File: config.mk
export PLATFORM = ihp-sg13g2
export DESIGN_NAME = multicycle_control
export DESIGN_NICKNAME = d
export VERILOG_FILES = /design/src/rtl/multicycle_control.sv
export SDC_FILE = /design/constraint.sdc
export NUM_CORES = 1
export LEC_CHECK = 0
export BUFFER_PORTS_ARGS = -buffer_cell sg13g2_buf_2
export CAP_MARGIN = 40
export CORE_AREA = 22 22 85 88
export CTS_CLUSTER_SIZE = 8
export DETAILED_ROUTE_END_ITERATION = 7
export DIE_AREA = 0 0 107 110
export PLACE_DENSITY = 0.58
export SETUP_SLACK_MARGIN = 0.4
export SLEW_MARGIN = 20
export SYNTH_ARGS = -nofsm -noshare
export SYNTH_HDL_FRONTEND = slang
export SYNTH_SLANG_ARGS = --single-unit
File: constraint.sdc
create_clock -name clk -period 1 [get_ports clk]
set_input_delay 0.2 -clock clk [delete_from_list [all_inputs] [get_ports clk]]
set_output_delay 0.2 -clock clk [all_outputs]
set_load 0.02 [all_outputs]
File: src/rtl/multicycle_control.sv
// rtl/multicycle_control.sv - main control FSM of the multi-cycle RV32I core
// Sequences fetch/decode/execute/memory/writeback over the shared ALU and memory port.
module multicycle_control #(
  parameter int RESET_STATE_FETCH = 1
) (
  input  logic       clk,
  input  logic       rst,
  input  logic [6:0] opcode,
  input  logic [2:0] funct3,
  input  logic       alu_zero,
  input  logic       mem_ready,
  output logic       mem_req,
  output logic       mem_we,
  output logic       iord,
  output logic       ir_write,
  output logic       pc_write,
  output logic       pc_src,
  output logic [1:0] alu_src_a,
  output logic [1:0] alu_src_b,
  output logic [1:0] alu_op,
  output logic       funct7_en,
  output logic       reg_write,
  output logic [1:0] wb_sel,
  output logic       retire,
  output logic       halted
);

  typedef enum logic [3:0] {
    FETCH, DECODE, EXEC_ALU, MEM_ADDR, MEM_READ, MEM_WB,
    MEM_WRITE, ALU_WB, BRANCH, JAL, HALT
  } state_t;

  localparam logic [6:0] OP_R      = 7'b0110011;
  localparam logic [6:0] OP_I      = 7'b0010011;
  localparam logic [6:0] OP_LOAD   = 7'b0000011;
  localparam logic [6:0] OP_STORE  = 7'b0100011;
  localparam logic [6:0] OP_BRANCH = 7'b1100011;
  localparam logic [6:0] OP_JAL    = 7'b1101111;
  localparam logic [6:0] OP_LUI    = 7'b0110111;

  // Only FETCH is a legal reset state; other values elaborate nothing extra.
  if (RESET_STATE_FETCH != 1) begin : g_unsupported_reset_state
  end

  state_t state_q, state_d;

  always_comb begin
    state_d = state_q;
    case (state_q)
      FETCH:     if (mem_ready) state_d = DECODE;
      DECODE: begin
        case (opcode)
          OP_R, OP_I, OP_LUI:  state_d = EXEC_ALU;
          OP_LOAD, OP_STORE:   state_d = MEM_ADDR;
          OP_BRANCH:           state_d = BRANCH;
          OP_JAL:              state_d = JAL;
          default:             state_d = HALT;
        endcase
      end
      EXEC_ALU:  state_d = ALU_WB;
      ALU_WB:    state_d = FETCH;
      MEM_ADDR:  state_d = (opcode == OP_STORE) ? MEM_WRITE : MEM_READ;
      MEM_READ:  if (mem_ready) state_d = MEM_WB;
      MEM_WB:    state_d = FETCH;
      MEM_WRITE: if (mem_ready) state_d = FETCH;
      BRANCH:    state_d = FETCH;
      JAL:       state_d = FETCH;
      HALT:      state_d = HALT;
      default:   state_d = FETCH;
    endcase
  end

  always_ff @(posedge clk) begin
    if (rst) begin
      state_q <= FETCH;
    end else begin
      state_q <= state_d;
    end
  end

  always_comb begin
    mem_req   = 1'b0;
    mem_we    = 1'b0;
    iord      = 1'b0;
    ir_write  = 1'b0;
    pc_write  = 1'b0;
    pc_src    = 1'b0;
    alu_src_a = 2'b00;
    alu_src_b = 2'b00;
    alu_op    = 2'b00;
    funct7_en = 1'b0;
    reg_write = 1'b0;
    wb_sel    = 2'b00;
    retire    = 1'b0;
    halted    = 1'b0;
    case (state_q)
      FETCH: begin
        mem_req   = 1'b1;
        alu_src_b = 2'b10;
        ir_write  = mem_ready;
        pc_write  = mem_ready;
      end
      DECODE: begin
        alu_src_a = 2'b10;
        alu_src_b = 2'b01;
      end
      EXEC_ALU: begin
        if (opcode == OP_LUI) begin
          alu_src_b = 2'b01;
          alu_op    = 2'b11;
        end else if (opcode == OP_R) begin
          alu_src_a = 2'b01;
          alu_op    = 2'b10;
          funct7_en = 1'b1;
        end else begin
          // funct7[5] only selects SRA vs SRL among the immediate ops.
          alu_src_a = 2'b01;
          alu_src_b = 2'b01;
          alu_op    = 2'b10;
          funct7_en = (funct3 == 3'b101);
        end
      end
      MEM_ADDR: begin
        alu_src_a = 2'b01;
        alu_src_b = 2'b01;
      end
      MEM_READ: begin
        mem_req = 1'b1;
        iord    = 1'b1;
      end
      MEM_WB: begin
        reg_write = 1'b1;
        wb_sel    = 2'b01;
        retire    = 1'b1;
      end
      MEM_WRITE: begin
        mem_req = 1'b1;
        mem_we  = 1'b1;
        iord    = 1'b1;
        retire  = mem_ready;
      end
      ALU_WB: begin
        reg_write = 1'b1;
        retire    = 1'b1;
      end
      BRANCH: begin
        alu_src_a = 2'b01;
        alu_op    = 2'b01;
        pc_src    = 1'b1;
        pc_write  = alu_zero ^ funct3[0];
        retire    = 1'b1;
      end
      JAL: begin
        reg_write = 1'b1;
        wb_sel    = 2'b10;
        pc_write  = 1'b1;
        pc_src    = 1'b1;
        retire    = 1'b1;
      end
      HALT:    halted = 1'b1;
      default: ;
    endcase
    if (rst) begin
      ir_write  = 1'b0;
      pc_write  = 1'b0;
      reg_write = 1'b0;
      mem_we    = 1'b0;
      retire    = 1'b0;
    end
  end

endmodule
==> results of run 1 <==
worst max-delay path, delay by kind of cell:
family	cells	cell delay (ps)
AOI/OAI and AO/OA	1	50
and+or+nand+nor	3	480
buffers and inverters	2	190
kinds of logic after synthesis:
family	share of synthesized area, %
xor+xnor	2.92
simple gates	52.4
other cells	0.730
compound gates	14.6
buf+inv	9.67
flops	19.7
Yosys cell counts:
cell type	instances
or2_1	3
nand3_1	3
nand2b_1	6
nor2_1	9
nor2_2	1
nand2b_2	1
or4_1	2
xor2_1	1
o21ai_1	5
tiehi	1
dfrbpq_1	4
nor3_2	2
nand4_1	1
or3_1	1
nand3b_1	2
nor4_1	2
nor2b_1	4
xnor2_1	1
inv_1	7
a221oi_1	3
and4_1	1
nor3_1	3
nor4_2	1
a22oi_1	1
and2_1	5
nand2_1	6
buf_4	4
a21oi_1	5
power groups by stage:
stage                     clock network, mW  logic, mW  registers, mW
final                                 0.113       1.66          0.354
after global placement                    0      0.905          0.359
after detailed placement                  0      0.916          0.359
after floorplan                           0      0.657          0.341
after global routing                  0.127       1.77          0.363
after CTS                             0.115       1.51          0.350
cell type report:
type,count,area (µm²),area share (%)
multi-input cells,69,802,38.5
clock buffers,4,34.5,1.66
flip-flops and latches,4,203,9.76
inverters,7,45.4,2.18
tie cells,4,29.0,1.39
repair buffers,82,969,46.5
layer usage:
layer   up-vias  routed length (µm)  global-route usage, %
Metal1      460                   -                      -
Metal2      377                1890                   9.68
Metal3        8                1570                   6.53
Metal4        0                  38                      0
Metal5        -                   0                      0
repair_timing:
action / in CTS / in global routing
setup buffers: 23 / 5
hold buffers: 0 / 0
endpoints found under the setup margin: 22 / 22
endpoints found under the hold margin: 0 / 0
resized for setup: 41 / 13
cloned: 0 / 0
pin swaps: 13 / 14
metrics by stage:
step / total power [mW] / cell area, µm² / utilization [%]
after global routing: 2.26 / 2080 / 51.5
after floorplan: 0.999 / 1080 / -
after global placement: 1.26 / 1450 / 36.0
after detailed placement: 1.27 / 1450 / 36.0
final: 2.12 / 2080 / 51.5
after CTS: 1.97 / 1980 / 48.9
path summary, 6_finish.rpt:
check                                from  depth (start not counted)  slack, ps                       to
hold / removal                        rst                          3        400  state_q[1]$_SDFFE_PP0P_
setup reg to reg  state_q[2]$_SDFFE_PP0P_                          6        -60  state_q[3]$_SDFFE_PP0P_
setup / recovery                opcode[6]                          6       -110                alu_op[0]
hold reg to reg   state_q[3]$_SDFFE_PP0P_                          3        410  state_q[0]$_SDFFE_PP0P_
==> metrics.md, run 1 <==
| Metric | Value |
|---|---|
| Int Pwr | `between 1 and 1.5 mW` |
| Clock Root Buffer | `buf_2` |
| # rows | `17` |
| Setup TNS | `-1050 ps` |
| Final setup viols | `15` |
| 1st-pass router iterations | `4` |
| Startpoint Class | `input pin` |
| Crit path DAT | `around 910 ps` |
| Starting DRT DRC Count | `36` |
| Top Registers | `state_q x4` |
| Final GP Congestion | `about 0.5` |
| Psw | `0.799 mW` |
| GRT Residual Overflow | `0` |
| Vert. Die Dim | `approximately 110 µm` |
| Run status | `finished with violations` |
| Min-Delay Path Class | `input pin to flip-flop` |
| Clock Power Share | `5.3%` |
| Gr usage total | `between 3 and 4%` |
| Vias in the first global route | `~890` |
| Placed cell count | `about 140` |
| Clk slew on worst S/H paths | `40 ps` |
| Pins over their fanout limit | `0` |
| CTS Buffer Depth | `2` |
| Violated checks | `negative setup slack` |
| Die Area | `0.0118 mm²` |
| Power per cell area | `1020 mW/mm²` |
| Inserted Diodes | `0` |
| Final WS setup | `-112 ps` |
| Final Critical Period | `approximately 1100 ps` |
| Post-synth cell types | `28` |
| Yosys reg bits | `4` |
| Sw Share | `37.6%` |
| Finished Layout Cells | `between 150 and 200` |
| CP Cell Sequence | `buf_16, or2_1, or4_1, or3_1, o21ai_1, buf_2` |
| Share of cells above drive strength 1 | `a little over half` |
| Commonest cells after routing, fill and taps aside | `35 x buf_2, 33 x buf_1, 17 x buf_8` |
| CP max stage cell | `or4_1` |
| Die width | `107 µm` |
| Drt wl/cell | `20.5 µm` |
| Final Slew Violations | `0` |
| H-tree lvl count | `1` |
| Max reg flops | `4` |
| Sequential Power Share | `16.7%` |
| Nets | `185` |
| Syn Std Cell Area | `994 µm²` |
| Crit Path Class | `input pin to output pin` |
| Core area | `0.00404 mm²` |
| Logic gate share of total power | `78.0%` |
| N_taps | `0` |
| FILL cells | `246` |
| Most common cell after layout, fill and taps aside | `buf_2` |
| Max Fanout on Critical Path | `4` |
| Residual DRC count | `0` |
| Area growth syn-to-layout | `109%` |
| IO Count | `32` |
| Max-cap violations | `0` |
| Initial core utilization | `24.6%` |
| Most flops, register | `state_q` |
| WHS | `402 ps` |
| Fmax | `900 MHz` |
| Initial antenna violation count | `0` |
| Buffers on Ports | `31` |
| CTS tree | `built` |
| Vias/cell | `4.97` |
| CTS Buf Count | `3` |
| Peak VDD IR | `~9600 µV` |
| Tcrit/Tclk final | `111%` |
| Antenna Nets Post-Route | `0` |
| Final wirelength | `~3500 µm` |
| Clock skew | `6.94 ps` |
| Pin count of the biggest net entering global routing | `8` |
| RSZ-0062 raised after global routing | `yes` |
| Dpl ws | `-132 ps` |
| Global-route wire length before repair | `a little over 5000 µm` |
| Req. time, crit path | `800 ps` |
| HPWL Detailed | `2540 µm` |
| Worst skew pair latency | `140 ps` |
| Average cell area after synthesis | `11.7 µm²` |
| Sequential cell area fraction in the yosys report | `19.7%` |
| Pleak | `about 140 nW` |
| Top-area cell type share of the netlist area | `19.7%` |
| Final hold vios | `0` |
| Synth top area cells | `dfrbpq_1 20%, nor2_1 6.6%, buf_4 5.8%` |
| Crit end category | `output pin` |
| Via count | `845` |
| Clk sinks | `4` |
| Slew Limit Headroom | `93.5%` |
| Slowest cell delay on critical path | `roughly 200 ps` |
| Worst slew pin tran | `approximately 160 ps` |
| Synth area leader | `dfrbpq_1` |
| Yosys warning count | `1` |
| Post-synthesis cell count | `85` |
Note: power is estimated with default switching activity, not from simulation.
==> run 2, diff against run 1 <==
- CAP_MARGIN: 40 -> not set
- CTS_BUF_LIST: not set -> sg13g2_buf_8 sg13g2_buf_16
==> metrics.md, run 2 (same netlist as run 1, synthesis figures left out) <==
| Metric | Value |
|---|---|
| Run status | `finished with violations` |
| Violated checks | `negative setup slack` |
| Nets | `188 (+1.6%)` |
| Share of cells above drive strength 1 | `55.5% (+2.6 points)` |
| Residual DRC count | `0 (unchanged)` |
| Clk sinks | `4 (unchanged)` |
| 1st-pass router iterations | `4 (unchanged)` |
| Buffers on Ports | `31 (unchanged)` |
| Final Slew Violations | `0 (unchanged)` |
| RSZ-0062 raised after global routing | `yes` |
| Most flops, register | `state_q` |
| Vert. Die Dim | `110 µm (unchanged)` |
| Global-route wire length before repair | `5150 µm (-0.96%)` |
| Peak VDD IR | `20400 µV (+110%)` |
| Via count | `881 (+4.3%)` |
| # rows | `17 (unchanged)` |
| Util after Layout | `56.9% (+5.4 points)` |
| Crit end category | `output pin` |
| Antenna Nets Post-Route | `0 (unchanged)` |
| Final hold vios | `0 (unchanged)` |
| Pin count of the biggest net entering global routing | `8 (unchanged)` |
| CTS tree | `built` |
| Die Area | `0.0118 mm² (unchanged)` |
| Max Fanout on Critical Path | `4 (unchanged)` |
| CTS Buffer Depth | `2 (unchanged)` |
| Commonest cells after routing, fill and taps aside | `32 x buf_1, 27 x buf_8, 27 x buf_2` |
| Final Cell Area | `0.00230 mm² (+10%)` |
| Startpoint Class | `input pin` |
| Gr usage total | `3.91% (-0.063 points)` |
| Min-Delay Path Class | `flip-flop to flip-flop` |
| CTS Buf Count | `3 (unchanged)` |
| Placed Area | `0.00145 mm² (unchanged)` |
| Area growth syn-to-layout | `131%` |
| Core area | `0.00404 mm² (unchanged)` |
| Crit path DAT | `910 ps (about the same)` |
| Max-cap violations | `0 (unchanged)` |
| IO Count | `32 (unchanged)` |
| H-tree lvl count | `1 (unchanged)` |
| Fmax | `900 MHz (about the same)` |
| Hold Startpoint | `state_q[3]$_SDFFE_PP0P_` |
| Max reg flops | `4 (unchanged)` |
| Initial core utilization | `24.6% (unchanged)` |
| Final wirelength | `3700 µm (+6.1%)` |
| Placed cell count | `138 (unchanged)` |
| Vias in the first global route | `884 (-0.34%)` |
| Clk slew on worst S/H paths | `20 ps (-20 ps)` |
| Req. time, crit path | `800 ps (about the same)` |
| Pins over their fanout limit | `0 (unchanged)` |
| GRT Residual Overflow | `0 (unchanged)` |
| Pleak | `137 nW (-3.1%)` |
| HPWL Detailed | `2540 µm (unchanged)` |
| Clock Root Buffer | `buf_8` |
| N_taps | `0 (unchanged)` |
| Drt wl/cell | `21.4 µm (+4.3%)` |
| Final GP Congestion | `0.509 (unchanged)` |
| Critical path origin | `opcode[6]` |
| Worst slew pin tran | `165 ps (+3.46 ps)` |
| Crit Path Class | `input pin to output pin` |
| FILL cells | `218 (-11%)` |
| Inserted Diodes | `0 (unchanged)` |
| Tcrit/Tclk final | `111% (about the same)` |
| Dpl ws | `-132 ps (unchanged)` |
| Worst skew pair latency | `120 ps (-20 ps)` |
| Clock skew | `1.70 ps (-5.24 ps)` |
| Final Critical Period | `1110 ps (+0.0300 ps)` |
| Slew Limit Headroom | `93.4% (-0.14 points)` |
| Finished Layout Cells | `173 (+1.8%)` |
| Power per cell area | `1110 mW/mm² (+8.7%)` |
| Initial antenna violation count | `0 (unchanged)` |
| Top Registers | `state_q x4` |
| Final WS setup | `-112 ps (-0.0300 ps)` |
| Most common cell after layout, fill and taps aside | `buf_1` |
| Vias/cell | `5.09 (+2.5%)` |
| Die width | `107 µm (unchanged)` |
| Final setup viols | `18 (+3)` |
| R2R Path Start | `state_q[3]$_SDFFE_PP0P_` |
| Starting DRT DRC Count | `26 (-28%)` |
[run 2: cell count changes in the layout (fill, tap and decap cells not counted), moves of 2 or more]
cell    delta
buf_8     +10
buf_2      -8
nor2_2     +2
nor2_1     -2
[run 2: area by class of cell]
type | count | area (µm²) | area share [%]
clock buffers | 3 | 70.8 | 3.08
clock inverters | 1 | 5.44 | 0.237
inverters | 7 | 45.4 | 1.97
multi-input cells | 69 | 813 | 35.3
flip-flops and latches | 4 | 203 | 8.83
tie cells | 4 | 29.0 | 1.26
repair buffers | 85 | 1130 | 49.3
[run 2: final timing paths]
check	endpoint	slack (ps)	cells after the start
min reg2reg	state_q[2]$_SDFFE_PP0P_	420	3
max reg2reg	state_q[1]$_SDFFE_PP0P_	-60	7
min	state_q[2]$_SDFFE_PP0P_	420	3
max	alu_op[0]	-110	6
[run 2: what timing repair did]
action                                  in CTS  in global routing
setup buffers                               22                  9
pin swaps                                   14                 14
endpoints found under the hold margin        0                  0
cloned                                       0                  0
hold buffers                                 0                  0
resized for setup                           41                 26
endpoints found under the setup margin      22                 22
[run 2: per-stage QoR]
| step | hold slack, ps | TNS, ps | power (mW) |
|---|---|---|---|
| after CTS | 345 | -552 | 2.18 |
| after global placement | 418 | -251 | 1.26 |
| after global routing | 430 | -1710 | 2.68 |
| after floorplan | 281 | -78.7 | 0.999 |
| final | 419 | -823 | 2.55 |
| after detailed placement | 422 | -337 | 1.27 |
[run 2: layer usage]
layer	wire (µm)	up-vias	global-route usage [%]
Metal5	0	-	0
Metal4	60	0	0
Metal3	1610	19	6.59
Metal2	2030	396	9.31
Metal1	-	466	-
[run 2: report_power, final]
part / internal [mW] / switching (mW)
clock: 0.222 / 0.0599
combinational: 1.14 / 0.773
sequential: 0.307 / 0.0476
total: 1.67 / 0.880
[run 2: critical path, cell delays in order]
cell and delay, ps:
buf_16 60, or2_1 110, or4_1 210, or3_1 170, o21ai_1 50, buf_2 120
==> run 3, diff against run 2 <==
==> constraint.sdc (replaced) <==
create_clock -name clk -period 1 [get_ports clk]
set_input_delay 0 -clock clk [delete_from_list [all_inputs] [get_ports clk]]
set_output_delay 0 -clock clk [all_outputs]
set_load 0.02 [all_outputs]
==> metrics.md, run 3 (same netlist as run 1, synthesis figures left out) <==
| Metric | Value |
|---|---|
| Run status | `finished, final reports clean` |
| Crit Path Class | `flip-flop to output pin` |
| Worst reg2reg path depth | `4 (-3)` |
| Metal2 WL | `1780 µm (-12%)` |
| Slowest cell delay on critical path | `190 ps (-20 ps)` |
| Top Family by Delay on Critical Path | `simple AND/OR/NAND/NOR gates` |
| CP Cell Sequence | `or2_2, buf_2, nor2_2, nand2_2, a21oi_2, buf_8` |
| Critical R2R Capture | `state_q[3]$_SDFFE_PP0P_` |
| Total Power | `1.86 mW (-27%)` |
| # rows | `17 (unchanged)` |
| Buffers on Ports | `31 (unchanged)` |
| Final Cell Area | `0.00171 mm² (-26%)` |
| Placed Area | `0.00129 mm² (-11%)` |
| WL Metal3 | `1420 µm (-12%)` |
| Vias in the first global route | `749 (-15%)` |
| Drt wl/cell | `23.7 µm (+11%)` |
| Commonest cells after routing, fill and taps aside | `29 x buf_2, 12 x buf_8, 11 x buf_1` |
| Most flops, register | `state_q` |
| Power per cell area | `1090 mW/mm² (-1.9%)` |
| Max Fanout on Critical Path | `6 (+2)` |
| # hold bufs at CTS | `0 (unchanged)` |
| Worst skew pair latency | `120 ps (about the same)` |
| Dpl ws | `82.4 ps (+214 ps)` |
| Share of cells above drive strength 1 | `55.1% (-0.42 points)` |
| Worst Setup EP | `funct7_en` |
| Setup TNS | `0 ps (+823 ps)` |
| CTS tree | `built` |
| Slew Limit Headroom | `93.0% (-0.36 points)` |
| CTS Buffer Depth | `2 (unchanged)` |
| Final Critical Period | `874 ps (-237 ps)` |
| Vias/cell | `5.59 (+9.7%)` |
| Startpoint Class | `flip-flop` |
| HPWL Detailed | `2510 µm (-0.96%)` |
| Crit end category | `output pin` |
| Fmax | `1140 MHz (+27%)` |
| Req. time, crit path | `1000 ps (+200 ps)` |
| Core area | `0.00404 mm² (unchanged)` |
| N_taps | `0 (unchanged)` |
| Die Area | `0.0118 mm² (unchanged)` |
| Clk sinks | `4 (unchanged)` |
| Top Registers | `state_q x4` |
| Initial core utilization | `24.6% (unchanged)` |
| Area growth syn-to-layout | `72.1%` |
| Global-route wire length before repair | `4620 µm (-10%)` |
| Clock skew | `1.80 ps (+0.108 ps)` |
| CP Buf/Inv Count | `2 (unchanged)` |
| Starting DRT DRC Count | `48 (+85%)` |
| Die width | `107 µm (unchanged)` |
| Pins over their fanout limit | `0 (unchanged)` |
| Vert. Die Dim | `110 µm (unchanged)` |
| RSZ-0062 raised after global routing | `yes` |
| CTS Buf Count | `3 (unchanged)` |
| H-tree lvl count | `1 (unchanged)` |
| Crit path DAT | `870 ps (-40 ps)` |
| Critical path origin | `state_q[3]$_SDFFE_PP0P_` |
| 1st-pass router iterations | `4 (unchanged)` |
| Gr usage total | `3.71% (-0.20 points)` |
| Worst slew pin tran | `174 ps (+9.03 ps)` |
| R2R setup slack | `160 ps (+220 ps)` |
| Antenna Nets Post-Route | `0 (unchanged)` |
| Metal4 wire length | `68 µm (+13%)` |
| Tcrit/Tclk final | `87.4% (-24 points)` |
| Initial antenna violation count | `0 (unchanged)` |
| Clock Root Buffer | `buf_8` |
| Final GP Congestion | `0.487 (-4.3%)` |
| Max-cap violations | `0 (unchanged)` |
| IO Count | `32 (unchanged)` |
| Nets | `153 (-19%)` |
| Pleak | `158 nW (+15%)` |
| Final WS setup | `126 ps (+237 ps)` |
| Residual DRC count | `0 (unchanged)` |
| Peak VDD IR | `12400 µV (-39%)` |
| Inserted Diodes | `0 (unchanged)` |
| R2R Path Start | `state_q[1]$_SDFFE_PP0P_` |
| Final Slew Violations | `0 (unchanged)` |
| Clk slew on worst S/H paths | `20 ps (about the same)` |
| Min-Delay Path Class | `input pin to flip-flop` |
| Final wirelength | `3270 µm (-12%)` |
| Final hold vios | `0 (unchanged)` |
| Via count | `771 (-12%)` |
| Cell count along the critical path | `6 (unchanged)` |
| CP max stage cell | `dfrbpq_2` |
| Pin count of the biggest net entering global routing | `8 (unchanged)` |
| Final setup viols | `0 (-18)` |
| Max reg flops | `4 (unchanged)` |
| Most common cell after layout, fill and taps aside | `buf_2` |
| GRT Residual Overflow | `0 (unchanged)` |
-- run 3: through the flow --
step | hold WS (ps) | cells | util [%]
6_report | 188 | 138 | 42.3
5_1_grt | 186 | 138 | 42.3
4_1_cts | 182 | 134 | 39.0
3_5_place_dp | 254 | 119 | 32.0
3_3_place_gp | 250 | 119 | 32.0
2_1_floorplan | 143 | 88 | -
-- run 3: routing by layer --
metal / vias to the layer above / part of all wire [%] / GRT usage (%)
Metal1: 396 / - / -
Metal2: 353 / 55 / 9.89
Metal3: 22 / 43 / 5.45
Metal4: 0 / 2.1 / 0
Metal5: - / 0 / 0
-- run 3: cell type report --
class / count / area, µm²
flip-flops and latches: 4 / 203
fillers: 272 / 2330
multi-input cells: 69 / 786
repair buffers: 50 / 570
clock inverters: 1 / 5.44
tie cells: 4 / 29.0
clock buffers: 3 / 70.8
inverters: 7 / 47.2
-- run 3: what timing repair did --
| item | 4_1_cts | 5_1_grt |
|---|---|---|
| pin swaps | 12 | 5 |
| setup buffers | 11 | 4 |
| gates resized for setup | 20 | 18 |
| endpoints found under the setup margin | 22 | 22 |
-- run 3: how the worst min path moves through the flow --
stage | slack, ps | from | cells after the start | to
2_1_floorplan | 140 | rst | 2 | retire
3_3_place_gp | 250 | funct3[2] | 4 | funct7_en
3_5_place_dp | 250 | funct3[2] | 4 | funct7_en
4_1_cts | 180 | opcode[6] | 4 | state_q[0]$_SDFFE_PP0P_
5_1_grt | 190 | opcode[6] | 4 | state_q[0]$_SDFFE_PP0P_
6_report | 190 | opcode[6] | 4 | state_q[0]$_SDFFE_PP0P_
-- run 3: worst register-to-register path, stage by stage (launching register included) --
cell and delay, ps:
dfrbpq_2 230, nand2b_2 150, nor2_2 90, nand3_1 80, a221oi_1 140
-- run 3: power by group --
group	internal, mW	switching [mW]	total (mW)
Combinational	0.610	0.595	1.21
Clock	0.223	0.0667	0.289
Sequential	0.308	0.0599	0.368
